The PDK used here is IHP SG13G2 with a modified .lib file: the timing, capacitance and power values were changed, while the .lef, .gds and wire RC files are unchanged. All results below are for the modified .lib, and differ from what the original PDK gives.

File: config.mk
export PLATFORM = ihp-sg13g2
export DESIGN_NAME = instr_fetch_flat
export DESIGN_NICKNAME = d
export VERILOG_FILES = /design/src/rtl/instr_fetch_pkg.sv /design/src/rtl/instr_fetch_if.sv /design/src/rtl/instr_fetch.sv /design/src/flat_wrapper.sv
export SDC_FILE = /design/constraint.sdc
export NUM_CORES = 1
export LEC_CHECK = 0
export BUFFER_PORTS_ARGS = -buffer_cell sg13g2_buf_2
export CAP_MARGIN = 20
export CORE_ASPECT_RATIO = 0.9
export CORE_MARGIN = 25
export CORE_UTILIZATION = 35
export CTS_BUF_LIST = sg13g2_buf_16
export DETAILED_ROUTE_END_ITERATION = 10
export LIB_FILES = /design/modified/sg13g2_stdcell_typ_1p20V_25C.lib
export PLACE_DENSITY = 0.57
export SLEW_MARGIN = 0
export SYNTH_ARGS = -nofsm -noshare
export SYNTH_HDL_FRONTEND = slang
export SYNTH_SLANG_ARGS = --single-unit
File: constraint.sdc
create_clock -name clk -period 1.6 [get_ports clk]
set_input_delay 0.16 -clock clk [delete_from_list [all_inputs] [get_ports clk]]
set_output_delay 0.16 -clock clk [all_outputs]
set_load 0.005 [all_outputs]
File: src/rtl/instr_fetch_pkg.sv
// Shared fetch-stage definitions: FSM states, PC type, bundle layout.
// Operand detection helper used by the fetch FSM.
package instr_fetch_pkg;

  localparam int PC_W = 8;

  typedef logic [PC_W-1:0] pc_t;

  localparam pc_t RESET_PC_DEF     = 8'h00;
  localparam pc_t OPERAND_MASK_DEF = 8'h08;

  typedef enum logic [1:0] {
    F_OP  = 2'd0,
    W_OP  = 2'd1,
    W_ARG = 2'd2,
    HOLD  = 2'd3
  } state_e;

  typedef struct packed {
    logic [7:0] inst;
    logic [7:0] operand;
    logic       has_op;
    pc_t        pc;
  } bundle_t;

  function automatic logic has_op(
    input logic [7:0] op,
    input logic [7:0] mask
  );
    return |(op & mask);
  endfunction

endpackage

File: src/rtl/instr_fetch_if.sv
// Fetch-stage bus: ROM read port plus the instruction bundle handshake.
// master = fetch stage, slave = ROM / control unit side.
interface instr_fetch_if;
  import instr_fetch_pkg::*;

  pc_t        o_Addr;
  logic [7:0] i_Data;
  logic       o_valid;
  logic       i_ready;
  logic [7:0] o_inst;
  logic [7:0] o_operand;
  logic       o_has_op;
  pc_t        o_pc;
  logic       i_jmp;
  pc_t        i_jmp_addr;

  modport master (
    output o_Addr,
    input  i_Data,
    output o_valid,
    input  i_ready,
    output o_inst,
    output o_operand,
    output o_has_op,
    output o_pc,
    input  i_jmp,
    input  i_jmp_addr
  );

  modport slave (
    input  o_Addr,
    output i_Data,
    input  o_valid,
    output i_ready,
    input  o_inst,
    input  o_operand,
    input  o_has_op,
    input  o_pc,
    output i_jmp,
    output i_jmp_addr
  );

endinterface

File: src/rtl/instr_fetch.sv
// Fetch stage: owns the PC, reads opcode (+ operand) from the ROM and
// presents the bundle through valid/ready; redirects on accepted jumps.
module instr_fetch
  import instr_fetch_pkg::*;
#(
  parameter pc_t        RESET_PC     = RESET_PC_DEF,
  parameter logic [7:0] OPERAND_MASK = OPERAND_MASK_DEF
) (
  input  logic          clk,
  input  logic          rst,
  instr_fetch_if.master bus
);

  state_e  state, state_n;
  pc_t     pc, pc_n;
  logic    valid, valid_n;
  bundle_t b, b_n;
  logic    xfer;
  logic    op_hit;

  assign xfer   = valid & bus.i_ready;
  assign op_hit = has_op(bus.i_Data, OPERAND_MASK);

  always_comb begin
    state_n = state;
    pc_n    = pc;
    valid_n = valid;
    b_n     = b;
    unique case (state)
      F_OP: begin
        b_n.pc  = pc;
        pc_n    = pc + 8'd1;
        state_n = W_OP;
      end
      W_OP: begin
        b_n.inst   = bus.i_Data;
        b_n.has_op = op_hit;
        if (op_hit) begin
          pc_n    = pc + 8'd1;
          state_n = W_ARG;
        end else begin
          b_n.operand = 8'h00;
          valid_n     = 1'b1;
          state_n     = HOLD;
        end
      end
      W_ARG: begin
        b_n.operand = bus.i_Data;
        valid_n     = 1'b1;
        state_n     = HOLD;
      end
      HOLD: begin
        // The next opcode read overlaps the accepting cycle
        if (xfer) begin
          valid_n = 1'b0;
          if (bus.i_jmp) begin
            pc_n    = bus.i_jmp_addr;
            state_n = F_OP;
          end else begin
            b_n.pc  = pc;
            pc_n    = pc + 8'd1;
            state_n = W_OP;
          end
        end
      end
      default: state_n = F_OP;
    endcase
  end

  always_ff @(posedge clk) begin
    if (!rst) begin
      state <= F_OP;
      pc    <= RESET_PC;
      valid <= 1'b0;
      b     <= '0;
    end else begin
      state <= state_n;
      pc    <= pc_n;
      valid <= valid_n;
      b     <= b_n;
    end
  end

  assign bus.o_Addr    = pc;
  assign bus.o_valid   = valid;
  assign bus.o_inst    = b.inst;
  assign bus.o_operand = b.operand;
  assign bus.o_has_op  = b.has_op;
  assign bus.o_pc      = b.pc;

endmodule

File: src/flat_wrapper.sv
// flat-port wrapper written by rule: the top's interface ports become plain ports
module instr_fetch_flat import instr_fetch_pkg::*;
#(
  parameter pc_t        RESET_PC     = RESET_PC_DEF,
  parameter logic [7:0] OPERAND_MASK = OPERAND_MASK_DEF
)
  (clk, rst, bus_o_Addr, bus_i_Data, bus_o_valid, bus_i_ready, bus_o_inst, bus_o_operand, bus_o_has_op, bus_o_pc, bus_i_jmp, bus_i_jmp_addr);
  instr_fetch_if bus_i ();
  input  logic clk;
  input  logic rst;
  output wire logic [$bits(bus_i.o_Addr)-1:0] bus_o_Addr;
  input wire logic [$bits(bus_i.i_Data)-1:0] bus_i_Data;
  output wire logic [$bits(bus_i.o_valid)-1:0] bus_o_valid;
  input wire logic [$bits(bus_i.i_ready)-1:0] bus_i_ready;
  output wire logic [$bits(bus_i.o_inst)-1:0] bus_o_inst;
  output wire logic [$bits(bus_i.o_operand)-1:0] bus_o_operand;
  output wire logic [$bits(bus_i.o_has_op)-1:0] bus_o_has_op;
  output wire logic [$bits(bus_i.o_pc)-1:0] bus_o_pc;
  input wire logic [$bits(bus_i.i_jmp)-1:0] bus_i_jmp;
  input wire logic [$bits(bus_i.i_jmp_addr)-1:0] bus_i_jmp_addr;
  assign bus_o_Addr = bus_i.o_Addr;
  assign bus_i.i_Data = bus_i_Data;
  assign bus_o_valid = bus_i.o_valid;
  assign bus_i.i_ready = bus_i_ready;
  assign bus_o_inst = bus_i.o_inst;
  assign bus_o_operand = bus_i.o_operand;
  assign bus_o_has_op = bus_i.o_has_op;
  assign bus_o_pc = bus_i.o_pc;
  assign bus_i.i_jmp = bus_i_jmp;
  assign bus_i.i_jmp_addr = bus_i_jmp_addr;
  instr_fetch #(.RESET_PC(RESET_PC), .OPERAND_MASK(OPERAND_MASK)) u_core (.clk(clk), .rst(rst), .bus(bus_i));
endmodule
File: ihp-sg13g2_excerpts/config.mk
# Some lines of ihp-sg13g2/config.mk
# A value set with ?= is a default, which the design's own settings replace.
export DONT_USE_CELLS += \
sg13g2_lgcp_1 \
sg13g2_sighold \
sg13g2_slgcp_1 \
sg13g2_dfrbp_2
export MIN_ROUTING_LAYER    ?= Metal2
export MAX_ROUTING_LAYER    ?= Metal5
File: ihp-sg13g2_excerpts/tech.lef
# Some lines of ihp-sg13g2/lef/sg13g2_tech.lef
LAYER Metal1
  TYPE ROUTING ;
  DIRECTION HORIZONTAL ;
  PITCH 0.42 ;
  WIDTH 0.16 ;
END Metal1
LAYER Metal2
  TYPE ROUTING ;
  DIRECTION VERTICAL ;
  PITCH 0.48 ;
  WIDTH 0.20 ;
END Metal2
LAYER Metal3
  TYPE ROUTING ;
  DIRECTION HORIZONTAL ;
  PITCH 0.42 ;
  WIDTH 0.20 ;
END Metal3
LAYER Metal4
  TYPE ROUTING ;
  DIRECTION VERTICAL ;
  PITCH 0.48 ;
  WIDTH 0.20 ;
END Metal4
LAYER Metal5
  TYPE ROUTING ;
  DIRECTION HORIZONTAL ;
  PITCH 0.42 ;
  WIDTH 0.20 ;
END Metal5
# Some lines of ihp-sg13g2/lef/sg13g2_stdcell.lef
SITE CoreSite
  CLASS CORE ;
  SIZE 0.48 BY 3.78 ;
END CoreSite
File: ihp-sg13g2_excerpts/setRC.tcl
# Some lines of ihp-sg13g2/setRC.tcl
# Resistance in kohm and capacitance in pF, per um of wire. Final timing uses extracted values instead.
set_layer_rc -layer Metal2 -resistance 2.53519E-03 -capacitance 1.69121E-04
set_layer_rc -layer Metal3 -resistance 1.54329E-03 -capacitance 1.82832E-04
set_layer_rc -layer Metal4 -resistance 6.31424E-04 -capacitance 1.66454E-04
set_layer_rc -layer Metal5 -resistance 6.84051E-04 -capacitance 8.57431E-05
set_wire_rc -signal -resistance 2.07259E-03 -capacitance 1.73072E-04
set_wire_rc -clock -resistance 2.48603E-03 -capacitance 1.44812E-04
File: ihp-sg13g2_excerpts/modified/cells.lib
/* modified .lib (not the original values) */
/* An excerpt, not the whole library; the values are the modified ones that the flow read. Cells:
   for some kinds of gate, the type with the most total area after synthesis (run 1). It also covers
   part of the worst setup path after layout (run 1). Some of that path's arcs have their delay
   table, with only the index points near the path's slews and loads. Of an arc's conditions, only
   those that set its delay on the path are kept. Further tables are examples, with their first few
   index points only. Everything else is left out. */
/* /design/modified/sg13g2_stdcell_typ_1p20V_25C.lib (modified) */
library (sg13g2_stdcell_typ_1p20V_25C) {
  delay_model : table_lookup;
  capacitive_load_unit (1,pf);
  leakage_power_unit : "1pW";
  time_unit : "1ns";
  voltage_unit : "1V";
  nom_voltage : 1.2;
  power_lut_template (POWER_7x7ds1) {
    variable_1 : input_transition_time;
    variable_2 : total_output_net_capacitance;
  }
  lu_table_template (TIMING_DELAY_7x7ds1) {
    variable_1 : input_net_transition;
    variable_2 : total_output_net_capacitance;
  }
  power_lut_template (passive_POWER_7x1ds1) {
    variable_1 : input_transition_time;
  }
  cell (sg13g2_a21oi_1) {
    area : 9.072;
    cell_leakage_power : 151.11;
    pin (Y) {
      direction : "output";
      function : "!((A1*A2)+B1)";
      timing () {
        related_pin : "A1";
        timing_sense : negative_unate;
        timing_type : combinational;
        cell_rise (TIMING_DELAY_7x7ds1) {
          index_1 ("0.0186, 0.0966, 0.174");
          index_2 ("0.001, 0.0234, 0.039");
          values ( \
            "0.0600451, 0.22874, 0.343982", \
            "0.0929892, 0.270287, 0.386072", \
            "0.111023, 0.305219, 0.422477" \
          );
        }
      }
      internal_power () {
        related_pin : "B1";
        rise_power (POWER_7x7ds1) {
          index_1 ("0.0186, 0.0966");
          index_2 ("0.001, 0.0234");
          values ( \
            "0.00218273, 0.00261823", \
            "0.00212488, 0.00237601" \
          );
        }
      }
    }
    pin (A1) {
      direction : "input";
      capacitance : 0.00265225;
    }
    pin (A2) {
      direction : "input";
      capacitance : 0.00268355;
    }
    pin (B1) {
      direction : "input";
      capacitance : 0.0025329;
    }
  }
  cell (sg13g2_and2_1) {
    area : 9.072;
    cell_leakage_power : 178.893;
    pin (X) {
      direction : "output";
      function : "(A*B)";
      timing () {
        related_pin : "B";
        timing_sense : positive_unate;
        timing_type : combinational;
        cell_fall (TIMING_DELAY_7x7ds1) {
          index_1 ("0.0186, 0.0966");
          index_2 ("0.001, 0.0234");
          values ( \
            "0.0847938, 0.162792", \
            "0.134365, 0.213923" \
          );
        }
      }
    }
    pin (A) {
      direction : "input";
      capacitance : 0.00193235;
    }
    pin (B) {
      direction : "input";
      capacitance : 0.00192745;
    }
  }
  cell (sg13g2_buf_8) {
    area : 23.5872;
    cell_leakage_power : 658.056;
    pin (X) {
      direction : "output";
      function : "A";
      timing () {
        related_pin : "A";
        timing_sense : positive_unate;
        timing_type : combinational;
        cell_rise (TIMING_DELAY_7x7ds1) {
          index_1 ("0.174, 0.3294");
          index_2 ("0.001, 0.1872");
          values ( \
            "0.195155, 0.320522", \
            "0.253843, 0.386574" \
          );
        }
      }
    }
    pin (A) {
      direction : "input";
      capacitance : 0.00830881;
    }
  }
  cell (sg13g2_dfrbpq_1) {
    area : 48.9888;
    cell_leakage_power : 934.244;
    pin (Q) {
      direction : "output";
      function : "IQ";
      timing () {
        related_pin : "CLK";
        timing_sense : non_unate;
        timing_type : rising_edge;
        cell_rise (TIMING_DELAY_7x7ds1) {
          index_1 ("0.0186, 0.0966");
          index_2 ("0.001, 0.0234, 0.039, 0.0648");
          values ( \
            "0.175069, 0.248143, 0.296657, 0.377151", \
            "0.217149, 0.290866, 0.33951, 0.419604" \
          );
        }
      }
    }
    pin (CLK) {
      direction : "input";
      capacitance : 0.00185569;
      internal_power () {
        rise_power (passive_POWER_7x1ds1) {
          index_1 ("0.0186, 0.0966");
          values ( \
            "0.0104945, 0.0101275" \
          );
        }
      }
    }
    pin (D) {
      direction : "input";
      capacitance : 0.000951145;
    }
    pin (RESET_B) {
      direction : "input";
      capacitance : 0.00340806;
    }
    ff (IQ,IQN) {
      clear : "RESET_B'";
      clocked_on : "CLK";
      next_state : "D";
    }
  }
  cell (sg13g2_inv_1) {
    area : 5.4432;
    cell_leakage_power : 104.585;
    pin (Y) {
      direction : "output";
      function : "!(A)";
      timing () {
        related_pin : "A";
        timing_sense : negative_unate;
        timing_type : combinational;
        cell_rise (TIMING_DELAY_7x7ds1) {
          index_1 ("0.0186, 0.0966, 0.174");
          index_2 ("0.001, 0.0234, 0.039");
          values ( \
            "0.0220042, 0.0908397, 0.137107", \
            "0.0426217, 0.136296, 0.184406", \
            "0.0529215, 0.172302, 0.226024" \
          );
        }
      }
    }
    pin (A) {
      direction : "input";
      capacitance : 0.0028101;
    }
  }
  cell (sg13g2_mux2_1) {
    area : 18.144;
    cell_leakage_power : 305.46;
    pin (X) {
      direction : "output";
      function : "(!S*A0)+(S*A1)";
      timing () {
        related_pin : "S";
        timing_sense : negative_unate;
        timing_type : combinational;
        when : "(A0 * !A1)";
        cell_fall (TIMING_DELAY_7x7ds1) {
          index_1 ("0.0186, 0.0966, 0.174");
          index_2 ("0.001, 0.0234");
          values ( \
            "0.169101, 0.249714", \
            "0.20983, 0.290356", \
            "0.235785, 0.316167" \
          );
        }
      }
    }
    pin (A0) {
      direction : "input";
      capacitance : 0.00228005;
    }
    pin (A1) {
      direction : "input";
      capacitance : 0.00236538;
    }
    pin (S) {
      direction : "input";
      capacitance : 0.00414125;
    }
  }
  cell (sg13g2_nand2_1) {
    area : 7.2576;
    cell_leakage_power : 82.8705;
    pin (Y) {
      direction : "output";
      function : "!(A*B)";
    }
    pin (A) {
      direction : "input";
      capacitance : 0.00279935;
    }
    pin (B) {
      direction : "input";
      capacitance : 0.00288878;
    }
  }
  cell (sg13g2_nand4_1) {
    area : 10.8864;
    pin (Y) {
      direction : "output";
      function : "!(A*B*C*D)";
      timing () {
        related_pin : "C";
        timing_sense : negative_unate;
        timing_type : combinational;
        cell_fall (TIMING_DELAY_7x7ds1) {
          index_1 ("0.0966, 0.174");
          index_2 ("0.001, 0.0234");
          values ( \
            "0.146776, 0.401943", \
            "0.171868, 0.438438" \
          );
        }
      }
    }
    pin (A) {
      direction : "input";
      capacitance : 0.0027849;
    }
    pin (B) {
      direction : "input";
      capacitance : 0.00292003;
    }
    pin (C) {
      direction : "input";
      capacitance : 0.0029382;
    }
    pin (D) {
      direction : "input";
      capacitance : 0.00290936;
    }
  }
  cell (sg13g2_nor2_1) {
    area : 7.2576;
    cell_leakage_power : 101.167;
    pin (Y) {
      direction : "output";
      function : "!(A+B)";
      timing () {
        related_pin : "A";
        timing_sense : negative_unate;
        timing_type : combinational;
        cell_rise (TIMING_DELAY_7x7ds1) {
          index_1 ("0.0186, 0.0966, 0.174");
          index_2 ("0.001, 0.0234, 0.039");
          values ( \
            "0.0679556, 0.280126, 0.425568", \
            "0.106289, 0.330545, 0.476476", \
            "0.127118, 0.374538, 0.52233" \
          );
        }
      }
    }
    pin (A) {
      direction : "input";
      capacitance : 0.00307109;
    }
    pin (B) {
      direction : "input";
      capacitance : 0.00294825;
    }
  }
  cell (sg13g2_o21ai_1) {
    area : 9.072;
    cell_leakage_power : 140.57;
    pin (Y) {
      direction : "output";
      function : "!((A1+A2)*B1)";
      timing () {
        related_pin : "A2";
        timing_sense : negative_unate;
        timing_type : combinational;
        cell_rise (TIMING_DELAY_7x7ds1) {
          index_1 ("0.0966, 0.174");
          index_2 ("0.001, 0.0234");
          values ( \
            "0.140636, 0.403187", \
            "0.173667, 0.458872" \
          );
        }
      }
      internal_power () {
        related_pin : "B1";
        rise_power (POWER_7x7ds1) {
          index_1 ("0.0186, 0.0966");
          index_2 ("0.001, 0.0234");
          values ( \
            "0.00126008, 0.0016422", \
            "0.00114597, 0.00146658" \
          );
        }
      }
    }
    pin (A1) {
      direction : "input";
      capacitance : 0.00225894;
    }
    pin (A2) {
      direction : "input";
      capacitance : 0.0022382;
    }
    pin (B1) {
      direction : "input";
      capacitance : 0.00215045;
    }
  }
  cell (sg13g2_or2_2) {
    area : 10.8864;
    cell_leakage_power : 270.672;
    pin (X) {
      direction : "output";
      function : "(A+B)";
      timing () {
        related_pin : "A";
        timing_sense : positive_unate;
        timing_type : combinational;
        cell_rise (TIMING_DELAY_7x7ds1) {
          index_1 ("0.0186, 0.0966, 0.174");
          index_2 ("0.001, 0.0468, 0.078");
          values ( \
            "0.114513, 0.237682, 0.312767", \
            "0.18597, 0.31046, 0.385516", \
            "0.234783, 0.36296, 0.437891" \
          );
        }
      }
    }
    pin (A) {
      direction : "input";
      capacitance : 0.00252977;
    }
    pin (B) {
      direction : "input";
      capacitance : 0.00235214;
    }
  }
  cell (sg13g2_tiehi) {
    area : 7.2576;
    cell_leakage_power : 66.776;
    pin (L_HI) {
      direction : "output";
      function : "1";
    }
  }
}
Results with the modified .lib:
Word level (Yosys, flattened, before mapping) --
Cells that the tools add are included. W data, S select, Z words.
Storage, ports and cells: word-level logic and storage cells 41, input bits 20, flip-flop bits (word level) 36
Cells by class: muxes and demuxes 16, bitwise gates (word level) 1, equality and inequality tests 7, add/sub/neg operators 1, reductions and logical operators 9
Operator list (number):
- $mux W8 | 6
- $pmux W8 S2 | 2
- $pmux W8 S3 | 1
- $reduce_and A3 Y1 | 3
- $add A8 B1 Y8 const B | 1
- $pmux W2 S4 | 1
- $ne A2 B2 Y1 const B | 3
- $reduce_bool A3 Y1 | 2
- $eq A2 B2 Y1 const B | 2
- $mux W1 | 4
- $reduce_bool A2 Y1 | 2
- $pmux W1 S3 | 1
- $eq A2 B1 Y1 const B | 1
- $logic_not A2 Y1 | 1
- $mux W2 | 1
- $ne A2 B1 Y1 const B | 1
- $reduce_and A2 Y1 | 1
- $and A1 B1 Y1 | 1

Logic depth before layout (Yosys ltp) --
Gate-level depths: netlist (run 1).
depth after elaboration 4, gate-level depth with buffers 6, mapped depth without buffers 4

Worst setup path after synthesis (run 1) --
No wires, ideal clock.
path kind register to register, start point register u_core.state[1], end point register u_core.b (netlist bit u_core.bus.o_pc[0]), arrival time 1157 ps, path slack 309 ps, path buffers 1, period minus slack after synthesis 1291 ps, stages on the path, launching flop included 6, cells stage by stage dfrbpq_1 > nand4_1 > o21ai_1 > buf_4 > mux2_1 > and2_1
On the way: cells in the longest elaborated chain, start to end 3, elaborated cells on any way between the ends 7, classes of those cells eq/ne (3); mux (1); reduce/logical (3)
Ends and longest elaborated chain:
- start: declaration | line instr_fetch.sv:14 | state_e state, state_n;
- start signal: assignment | line instr_fetch.sv:77 | state <= state_n;
- $eq A2 B2 Y1 or $logic_not A2 Y1 (tied branches) | line instr_fetch.sv:29 | unique case (state)
- $ne A2 B2 Y1 (no line), or another cell as far along
- $reduce_and A3 Y1 (no line)
- end signal: assignment | line instr_fetch.sv:80 | b <= b_n;
- end: declaration | line instr_fetch.sv:17 | bundle_t b, b_n;
Several ways; a longest one is shown, not always the timed one. A chain may end at the register's enable or synchronous reset.

Final worst setup path (run 1) --
start point register u_core.state[1], end point register u_core.b (netlist bit u_core.bus.o_pc[2])
The elaborated chain is that of the path after synthesis.

Use of the excerpt's cells after synthesis (run 1) --
Instances and area:
- dfrbpq_1 | number 35, area 1714.6 µm²
- o21ai_1 | number 21, area 190.5 µm²
- a21oi_1 | number 18, area 163.3 µm²
- mux2_1 | number 9, area 163.3 µm²
- nand2_1 | number 22, area 159.7 µm²
- and2_1 | number 14, area 127.0 µm²
- buf_8 | number 4, area 94.3 µm²
- nor2_1 | number 8, area 58.1 µm²
- inv_1 | number 10, area 54.4 µm²
- nand4_1 | number 2, area 21.8 µm²
- or2_2 | number 1, area 10.9 µm²
- tiehi | number 1, area 7.3 µm²
- types not in the excerpt (15) | number 61, area 618.7 µm²
- all cells | number 206, area 3383.9 µm²

Slew, load and delay along the final worst setup path (run 1) --
Extracted parasitics: loads include the wires, and delays are computed at the effective capacitance, not at the whole load.
Launch: path kind register to register, clock arrival at the launching flip-flop 0.2838 ns
Arc by arc:
- dfrbpq_1 | arc CLK->Q, edge in and out rise->rise, wire delay to the input 0.0000 ns, input slew 0.0368 ns, fanout 7, load 0.0325 pF, arc delay 0.2864 ns, arrival at the output 0.5702 ns
- nand4_1 | arc C->Y, edge in and out rise->fall, wire delay to the input 0.0002 ns, input slew 0.1536 ns, fanout 2, load 0.0054 pF, arc delay 0.2176 ns, arrival at the output 0.7880 ns
- o21ai_1 | arc A2->Y, edge in and out fall->rise, wire delay to the input 0.0000 ns, input slew 0.1567 ns, fanout 1, load 0.0096 pF, arc delay 0.2731 ns, arrival at the output 1.0612 ns
- buf_8 | arc A->X, edge in and out rise->rise, wire delay to the input 0.0001 ns, input slew 0.2249 ns, fanout 8, load 0.0483 pF, arc delay 0.2463 ns, arrival at the output 1.3076 ns
- mux2_1 | arc S->X, edge in and out rise->fall, wire delay to the input 0.0016 ns, input slew 0.0731 ns, fanout 1, load 0.0045 pF, arc delay 0.2100 ns, arrival at the output 1.5192 ns
- and2_1 | arc B->X, edge in and out fall->fall, wire delay to the input 0.0000 ns, input slew 0.0483 ns, fanout 1, load 0.0022 pF, arc delay 0.1081 ns, arrival at the output 1.6273 ns
At the end point: arrival time 1.6273 ns, required time 1.7582 ns, path slack 0.1309 ns

Results with the modified .lib:
==> impl_metrics.tcl, run 1 <==
set metrics [dict create \
    dieArea_sq_um 22000 \
    worstPathArrival_ns 1.63 \
    r2r-end "u_core.bus.o_pc[2]$_SDFFE_PN0P_" \
    diodes 0 \
    numCtsBuffers 9 \
    clock_latency_ns 0.28 \
    synth-seq-cells 35 \
    ys_warn_count 1 \
    slew_headroom_pct 84.4 \
    fin_crit_ns 1.47 \
    cp.required_ns 1.76 \
    power.density_nw_per_um2 581 \
    crit_family "simple AND/OR/NAND/NOR gates" \
    drive_above_1_share_pct 23.0 \
    path_buf_inv 1 \
    grt_pass1_vias 1724 \
    die_x_microns 154 \
    tns_ns 0 \
    path_class "reg -> reg" \
    status "finished, final reports clean" \
    ys_types 27 \
    reg2reg_from "u_core.state[1]$_SDFFE_PN0P_" \
    grt_max_degree 9 \
    ir_worst_vdd_mv 4.90 \
    fin_crit_sh_pct 91.8 \
    synth_top_flop_cell "dfrbpq_1" \
    setup_viol 0 \
    synth_common_cells "35 x dfrbpq_1, 22 x nand2_1, 21 x o21ai_1, 18 x a21oi_1, 14 x and2_1" \
    setup_slack_ns 0.131 \
    dpl.cell_count 294 \
    hold_path.class "in -> reg" \
    layout.cells.non_filler 309 \
    place.gp.congestion 0.504 \
    r2r_cells 5 \
    path_cells "nand4_1 > o21ai_1 > buf_8 > mux2_1 > and2_1" \
    skew_ns 0.00277 \
    cts_root_buffer "buf_16" \
    fmax_mhz 681 \
    ant_nets 0 \
    portBuffers 53 \
    synthMostInstantiatedCell "dfrbpq_1" \
    hold_depth 3 \
    grt_pass1_wl_microns 11500 \
    critPathMaxStageDelay_ns 0.29 \
    pre_cts_ws_ns 0.139 \
    antenna_found_initial 0 \
    yosys.area.top_type "dfrbpq_1" \
    finalWirelength_microns 7520 \
    syn_avg_cell_area_sq_um 16.4 \
    track_usage_pct 4.89 \
    rsz0062_at_grt "no" \
    dp_hpwl_microns 5960 \
    placed_area_sq_um 4060 \
    crit_path_max_fanout 8 \
    dr.pass1.iters 4 \
    viasPerCell 5.31 \
    tap_cells 0 \
    initial_utilization_pct 36.1 \
    drt_iter0_markers 137 \
    crit_slowest_cell "dfrbpq_1" \
    final_net_count 326 \
    holdPathEnd "u_core.bus.o_inst[6]$_SDFFE_PN0P_" \
    grt_overflow 0 \
    min_from "bus_i_Data[6]" \
    area_growth_pct 33.2 \
    p_leak_nw 387 \
    syn-cell-area_sq_um 3380 \
    cts_tree "done" \
    hold_viol_final 0 \
    yosys-top-cells-area "dfrbpq_1 51%, o21ai_1 5.6%, a21oi_1 4.8%" \
    num_rows 24 \
    clk_path_buf_depth 2 \
    tightest_slew_ns 0.390 \
    vias 1640 \
    synthCells 206 \
    core_area_sq_um 9360 \
    drv_fanout 0 \
    post_drt_wl_per_cell_microns 24.3 \
    clock-sinks 35 \
    maxCapViolations 0 \
    worst_setup_path_start_kind "register" \
    worstSetupEndpointType "register" \
    die_h_microns 143 \
    crit_cells 5 \
    cts_max_level 3 \
    slew_viol_final 0 \
    drc_errors 0 \
    finalInstanceArea_sq_um 4510 \
    clkTransAtPathRegs_ns 0.04 \
    yosysTopAreaCellShare_pct 50.7 \
    synth_seq_area_share_pct 50.7 \
    pin_count 54 \
    rrSetupSlack_ns 0.13 \
]
[stage by stage]
| stage | power [mW] | hold slack, ns | util [%] |
|---|---|---|---|
| 2_1_floorplan | 1.34 | 0.290 | - |
| 3_3_place_gp | 1.42 | 0.351 | 43.4 |
| 3_5_place_dp | 1.42 | 0.358 | 43.4 |
| 4_1_cts | 2.65 | 0.123 | 48.0 |
| 5_1_grt | 2.72 | 0.140 | 48.2 |
| 6_report | 2.62 | 0.137 | 48.2 |
[worst max-delay path by stage]
stage	slack, ns	to	startpoint
3_5_place_dp	0.14	u_core.bus.o_pc[1]$_SDFFE_PN0P_	u_core.state[1]$_SDFFE_PN0P_
6_report	0.13	u_core.bus.o_pc[2]$_SDFFE_PN0P_	u_core.state[1]$_SDFFE_PN0P_
3_3_place_gp	0.19	u_core.bus.o_inst[1]$_SDFFE_PN0P_	u_core.state[0]$_SDFFE_PN0P_
2_1_floorplan	0.31	u_core.bus.o_pc[0]$_SDFFE_PN0P_	u_core.state[1]$_SDFFE_PN0P_
5_1_grt	0.01	u_core.bus.o_inst[5]$_SDFFE_PN0P_	u_core.state[0]$_SDFFE_PN0P_
4_1_cts	0.12	u_core.bus.o_inst[2]$_SDFFE_PN0P_	u_core.state[0]$_SDFFE_PN0P_
[layout make-up]
type / count / area, sq um
Clock inverter: 5 / 27.2
Clock buffer: 9 / 408
Sequential cell: 35 / 1710
Inverter: 11 / 65.3
Tie cell: 35 / 254
Fill cell: 564 / 4850
Timing Repair Buffer: 75 / 666
Multi-Input combinational cell: 139 / 1370
[metal layers]
metal	global-route usage, %	wire [microns]	part of all wire, %	vias up
Metal1	-	-	-	903
Metal2	12.2	3870	51	710
Metal3	7.91	3530	47	27
Metal4	0	123	1.6	0
Metal5	0	0	0	-
[flip-flops by register name, summed over array words and instances (netlist names)]
signal / cells
u_core.bus.o_pc: 8
u_core.bus.o_inst: 8
u_core.bus.o_valid: 1
u_core.state: 2
u_core.bus.o_operand: 8
u_core.bus.o_Addr: 8
[worst reg2reg max path: cells and delay by family, from the launching register on]
family / cells / stage delay [ns]
flops: 1 / 0.29
buf+inv: 1 / 0.25
mux: 1 / 0.21
compound gates: 1 / 0.27
simple gates: 2 / 0.33
[layout by cell type (no fill, tap or decap), drive strengths merged, types with 9 or more instances in the layout]
master and n:
nand2 22, inv 16, and2 14, dfrbpq 35
mux2 9, a21oi 18, nand2b 10, tiehi 35
o21ai 21, buf 84
[repair_timing]
| action | 4_1_cts | 5_1_grt |
|---|---|---|
| endpoints found under the hold margin | 0 | 0 |
| endpoints found under the setup margin | 0 | 6 |
| gates resized for setup | 0 | 2 |
| hold buffers | 0 | 0 |
| setup buffers | 0 | 1 |
[kinds of logic (layout without fill, tap and decap cells)]
family / Yosys count / count (layout) / synth area share, %
AOI/OAI and AO/OA: 50 / 50 / 15.0
buffers and inverters: 31 / 100 / 8.53
DFF: 35 / 35 / 50.7
muxes: 9 / 9 / 4.83
other: 1 / 35 / 0.214
and+or+nand+nor: 80 / 80 / 20.8
[report_power, final]
part | total (mW) | switching (mW) | internal (mW)
Combinational | 0.207 | 0.0962 | 0.111
Sequential | 1.20 | 0.0249 | 1.18
Clock | 1.21 | 0.277 | 0.935
Total | 2.62 | 0.398 | 2.22
No activity file was read; power rests on OpenSTA's default activity.
==> run 2: changes to the inputs <==
--- a/config.mk
+++ b/config.mk
@@ -9,11 +9,12 @@
 export CAP_MARGIN = 20
 export CORE_ASPECT_RATIO = 0.9
 export CORE_MARGIN = 25
-export CORE_UTILIZATION = 35
+export CORE_UTILIZATION = 25
 export CTS_BUF_LIST = sg13g2_buf_16
 export DETAILED_ROUTE_END_ITERATION = 10
+export HOLD_SLACK_MARGIN = 0.15
 export LIB_FILES = /design/modified/sg13g2_stdcell_typ_1p20V_25C.lib
-export PLACE_DENSITY = 0.57
+export PLACE_DENSITY = 0.43
 export SLEW_MARGIN = 0
 export SYNTH_ARGS = -nofsm -noshare
 export SYNTH_HDL_FRONTEND = slang
Results with the modified .lib:
==> run 2 against run 1 <==
Sequential share of layout area is 1.1 points lower; clock skew is 0.0020 ns higher; register-to-register slack better by 0.04 ns; worst setup slack better by 0.036 ns; sequential power about the same; core utilization is 12 points lower; maximum frequency up 2.5%; combinational power rose by 9%; via count rose by 0.61%; final area is 3.2% higher; first-iteration DRC count down 63%; highest routed layer is now Metal5.
==> impl_metrics.tcl, run 2 (synthesized netlist as in run 1, its figures left out) <==
set metrics [dict create \
    status "finished, final reports clean" \
    grt_pass1_wl_microns 12000 \
    switching_share_pct 15.5 \
    drv_fanout 0 \
    power.density_nw_per_um2 570 \
    antenna_found_initial 0 \
    critPathMaxStageDelay_ns 0.27 \
    viasPerCell 5.24 \
    fillers 864 \
    clock_latency_ns 0.29 \
    area_growth_pct 37.5 \
    ir_worst_vdd_mv 12.4 \
    dpl.cell_count 294 \
    place.gp.congestion 0.473 \
    grt_pass1_vias 1741 \
    track_usage_pct 4.03 \
    r2r-end "u_core.bus.o_inst[5]$_SDFFE_PN0P_" \
    portBuffers 53 \
    cts_max_level 3 \
    power_frac_clock_pct 46.0 \
    grt_max_degree 9 \
    worstPathArrival_ns 1.57 \
    hold_path.class "in -> reg" \
    cts_tree "done" \
    final_cell_mix "56 x buf_2, 35 x tiehi, 34 x dfrbpq_1, 22 x nand2_1, 21 x o21ai_1" \
    min_from "bus_i_Data[1]" \
    die_h_microns 160 \
    p_int_mw 2.24 \
    p_switching_mw 0.411 \
    r2r_cells 5 \
    num_rows 28 \
    hold_viol_final 0 \
    fmax_mhz 698 \
    p_leak_nw 625 \
    reg2reg_from "u_core.state[0]$_SDFFE_PN0P_" \
    worstSetupEndpointType "register" \
    placed_area_sq_um 4100 \
    layout.cells.non_filler 315 \
    dp_hpwl_microns 6290 \
    drc_errors 0 \
    rrSetupSlack_ns 0.17 \
    rsz0062_at_grt "no" \
    crit_slowest_cell "dfrbpq_1" \
    worst_setup_path_start_kind "register" \
    crit_path_max_fanout 8 \
    initial_utilization_pct 26.2 \
    slew_headroom_pct 86.4 \
    grt_overflow 0 \
    pwr-share-comb_pct 8.5 \
    path_class "reg -> reg" \
    post_drt_wl_per_cell_microns 25.7 \
    cts_setup_buffers 0 \
    dieArea_sq_um 27700 \
    clock-sinks 35 \
    pin_count 54 \
    dr.pass1.iters 4 \
    clkTransAtPathRegs_ns 0.04 \
    cp.required_ns 1.74 \
    cts_root_buffer "buf_16" \
    fin_crit_sh_pct 89.5 \
    numCtsBuffers 9 \
    maxCapViolations 0 \
    finalInstanceArea_sq_um 4650 \
    slew_viol_final 0 \
    setup_viol 0 \
    die_x_microns 173 \
    skew_ns 0.00480 \
    drt_iter0_markers 51 \
    holdPathEnd "u_core.bus.o_inst[1]$_SDFFE_PN0P_" \
    tightest_slew_ns 0.340 \
    path_cells "buf_4 > nor2b_2 > buf_2 > nand2b_1 > a21oi_1" \
    vias 1650 \
    finalPower_mw 2.65 \
    tns_ns 0 \
    tap_cells 0 \
    fin_crit_ns 1.43 \
    final_common_cell "buf_2" \
    hold_depth 3 \
    drive_above_1_share_pct 23.2 \
    ant_nets 0 \
    finalWirelength_microns 8080 \
    clk_path_buf_depth 2 \
    core_area_sq_um 12900 \
    diodes 0 \
    seqPwrFrac_pct 45.4 \
    final_net_count 332 \
]
[run 2: cell types whose count changed in the layout (fill, tap and decap cells not counted), sizes merged]
cell | previous run | this run
buf | 84 | 83
dlygate4sd3 | 0 | 7
[run 2: power groups by stage]
| stage | combinational (mW) | clock [mW] | sequential, mW |
|---|---|---|---|
| after floorplan | 0.131 | 0 | 1.21 |
| after global placement | 0.217 | 0 | 1.22 |
| after CTS | 0.231 | 1.24 | 1.20 |
| final | 0.226 | 1.22 | 1.20 |
| after detailed placement | 0.219 | 0 | 1.22 |
| after global routing | 0.254 | 1.28 | 1.21 |
[run 2: what timing repair did]
item / in CTS / in global routing
hold buffers: 7 / 0
gates resized for setup: 0 / 3
setup endpoints to repair: 0 / 15
hold endpoints to repair: 12 / 0
[run 2: cell type report]
type                            count  area (sq um)  area share, %
Tie cell                           35           254           5.46
Clock inverter                      5          27.2          0.585
Clock buffer                        9           408           8.77
Sequential cell                    35          1720           36.9
Inverter                           11          65.3           1.40
Timing Repair Buffer               81           809           17.4
Multi-Input combinational cell    139          1370           29.5
[run 2: worst max path at each step]
stage                                             from                           endpoint
after floorplan           u_core.state[1]$_SDFFE_PN0P_    u_core.bus.o_pc[0]$_SDFFE_PN0P_
after CTS                 u_core.state[0]$_SDFFE_PN0P_  u_core.bus.o_inst[1]$_SDFFE_PN0P_
after global routing      u_core.state[0]$_SDFFE_PN0P_    u_core.bus.o_pc[6]$_SDFFE_PN0P_
after detailed placement  u_core.state[0]$_SDFFE_PN0P_  u_core.bus.o_inst[1]$_SDFFE_PN0P_
final                     u_core.state[0]$_SDFFE_PN0P_  u_core.bus.o_inst[5]$_SDFFE_PN0P_
after global placement    u_core.state[0]$_SDFFE_PN0P_  u_core.bus.o_inst[1]$_SDFFE_PN0P_
[run 2: per-stage QoR]
step | hold slack, ns | setup WS [ns] | util (%)
final | 0.169 | 0.167 | 36.1
after global routing | 0.170 | 0.00898 | 36.1
after CTS | 0.157 | 0.0906 | 36.0
after detailed placement | 0.358 | 0.0948 | 31.7
after global placement | 0.352 | 0.117 | 31.7
after floorplan | 0.290 | 0.309 | -
[run 2: routing by layer]
layer / global-route usage, % / vias up / share of wire (%) / routed length [microns]
Metal5: 0 / - / 0.25 / 20
Metal4: 0 / 4 / 0.68 / 55
Metal3: 6.79 / 16 / 46 / 3730
Metal2: 9.57 / 723 / 53 / 4280
Metal1: - / 907 / - / -
[run 2: worst max-delay path, delay by kind of cell (launching register included)]
family | cells | cell delay, ns
compound gates | 1 | 0.07
buf+inv | 2 | 0.53
flops | 1 | 0.27
simple gates | 2 | 0.41
==> run 3: changes to the inputs <==
--- a/config.mk
+++ b/config.mk
@@ -9,12 +9,12 @@
 export CAP_MARGIN = 20
 export CORE_ASPECT_RATIO = 0.9
 export CORE_MARGIN = 25
-export CORE_UTILIZATION = 25
+export CORE_UTILIZATION = 45
 export CTS_BUF_LIST = sg13g2_buf_16
 export DETAILED_ROUTE_END_ITERATION = 10
 export HOLD_SLACK_MARGIN = 0.15
 export LIB_FILES = /design/modified/sg13g2_stdcell_typ_1p20V_25C.lib
-export PLACE_DENSITY = 0.43
+export PLACE_DENSITY = 0.7
 export SLEW_MARGIN = 0
 export SYNTH_ARGS = -nofsm -noshare
 export SYNTH_HDL_FRONTEND = slang
Results with the modified .lib:
==> run 3 against run 2 <==
Maximum frequency down 2.9%; global-route usage up 1.7 points; count of clock-buffer cells in the layout unchanged; sequential share of layout area down 0.12 points; wire length down 7.9%; final area up 0.23%; critical endpoint is now u_core.bus.o_inst[1]$_SDFFE_PN0P_; largest cell class unchanged; highest routed layer unchanged.
==> impl_metrics.tcl, run 3 (synthesized netlist as in run 1, its figures left out) <==
set metrics [dict create \
    vias 1718 \
    seq_area_sq_um 1710 \
    fmax_mhz 678 \
    final_core_util_pct 64.8 \
    final_net_count 333 \
    layout.cells.non_filler 316 \
    crit_slowest_cell "nor2b_2" \
    clock-sinks 35 \
    finalWirelength_microns 7450 \
    drive_above_1_share_pct 23.1 \
    dieArea_sq_um 18700 \
    dpl.cell_count 294 \
    viasPerCell 5.44 \
    fin_crit_sh_pct 92.2 \
    slew_viol_final 0 \
    die_h_microns 132 \
    die_x_microns 141 \
    hold_path.class "in -> reg" \
    cp.required_ns 1.74 \
    grt_max_degree 9 \
    portBuffers 53 \
    drc_errors 0 \
    status "finished, final reports clean" \
    tns_ns 0 \
    post_drt_wl_per_cell_microns 23.6 \
    dr.pass1.iters 4 \
    placed_area_sq_um 4090 \
    tap_cells 0 \
    finalInstanceArea_sq_um 4660 \
    clkTransAtPathRegs_ns 0.04 \
    numCtsBuffers 9 \
    ir_worst_vdd_mv 3.32 \
    drt_iter0_markers 86 \
    clk_path_buf_depth 2 \
    hold_viol_final 0 \
    worstPathArrival_ns 1.62 \
    dp_hpwl_microns 5790 \
    clock_latency_ns 0.29 \
    critPathMaxStageDelay_ns 0.33 \
    cts_max_level 3 \
    grt_overflow 0 \
    path_class "reg -> reg" \
    initial_utilization_pct 47.0 \
    diodes 0 \
    tightest_slew_ns 0.378 \
    area_growth_pct 37.9 \
    whs_ns 0.186 \
    skew_ns 0.00306 \
    multi_input_area_sq_um 1380 \
    power.density_nw_per_um2 564 \
    p_leak_nw 223 \
    drv_fanout 0 \
    antenna_found_initial 0 \
    wl_metal3_microns 3230 \
    maxCapViolations 0 \
    worstSetupEndpointType "register" \
    crit_path_max_fanout 8 \
    cts_tree "done" \
    rsz0062_at_grt "no" \
    slew_headroom_pct 84.9 \
    core_area_sq_um 7200 \
    metal4_length_microns 150 \
    final_cell_mix "57 x buf_2, 35 x dfrbpq_1, 35 x tiehi, 22 x nand2_1, 21 x o21ai_1" \
    path_cells "buf_8 > nor2b_2 > buf_2 > nand2b_1 > a21oi_1" \
    final_common_cell "buf_2" \
    worst_setup_path_start_kind "register" \
    ant_nets 0 \
    num_rows 21 \
    fillers 379 \
    grt_pass1_vias 1771 \
    cts_root_buffer "buf_16" \
    setup_viol 0 \
    wl_metal2_microns 4060 \
    fin_crit_ns 1.48 \
    grt_pass1_wl_microns 11600 \
    place.gp.congestion 0.497 \
    cts_setup_buffers 0 \
    track_usage_pct 5.69 \
    pin_count 54 \
]
## run 3: cell types whose count changed in the layout (fill, tap and decap cells not counted)
cell,previous run,this run
a21o_1,3,2
a21o_2,0,1
buf_2,56,57
buf_4,1,0
dfrbpq_1,34,35
dfrbpq_2,1,0
dlygate4sd3_1,7,8
## run 3: worst max-delay path, delay by kind of cell, from the launching register on
kind / cells / cell delay (ns)
compound gates: 1 / 0.09
flops: 1 / 0.26
buf+inv: 2 / 0.50
simple gates: 2 / 0.49
## run 3: through the flow
| stage | setup slack (ns) | power (mW) |
|---|---|---|
| floorplan | 0.309 | 1.34 |
| global placement | 0.104 | 1.42 |
| detailed placement | 0.0946 | 1.43 |
| CTS | 0.0655 | 2.64 |
| global route | 0.0119 | 2.71 |
| finish | 0.125 | 2.63 |
## run 3: layout make-up
| type | count | share of cell area (%) |
|---|---|---|
| inverters | 11 | 1.40 |
| clock buffers | 9 | 8.75 |
| repair buffers | 82 | 17.6 |
| clock inverters | 5 | 0.583 |
| flip-flops and latches | 35 | 36.8 |
| tie cells | 35 | 5.45 |
| multi-input cells | 139 | 29.5 |
## run 3: power by group
part,internal [mW],switching [mW]
sequential,1.18,0.0246
combinational,0.128,0.101
clock,0.935,0.267
## run 3: metal layers
metal | GRT usage [%] | vias up | part of all wire [%]
Metal5 | 0 | - | 0.027
Metal2 | 14.1 | 761 | 55
Metal3 | 9.21 | 47 | 43
Metal4 | 0.0246 | 2 | 2.0
Metal1 | - | 908 | -
## run 3: worst paths after layout
check	startpoint	to	slack (ns)	cells past startpoint
setup / recovery	u_core.state[0]$_SDFFE_PN0P_	u_core.bus.o_inst[1]$_SDFFE_PN0P_	0.12	5
hold / removal	bus_i_jmp_addr[3]	u_core.bus.o_Addr[3]$_SDFFE_PN0P_	0.19	3
setup reg to reg	u_core.state[0]$_SDFFE_PN0P_	u_core.bus.o_inst[1]$_SDFFE_PN0P_	0.12	5
hold reg to reg	u_core.bus.o_inst[6]$_SDFFE_PN0P_	u_core.bus.o_inst[6]$_SDFFE_PN0P_	0.37	2
## run 3: timing repair
item | in CTS | in global routing
hold buffers | 8 | 0
setup endpoints to repair | 0 | 10
endpoints found under the hold margin | 13 | 0
gates resized for setup | 0 | 3
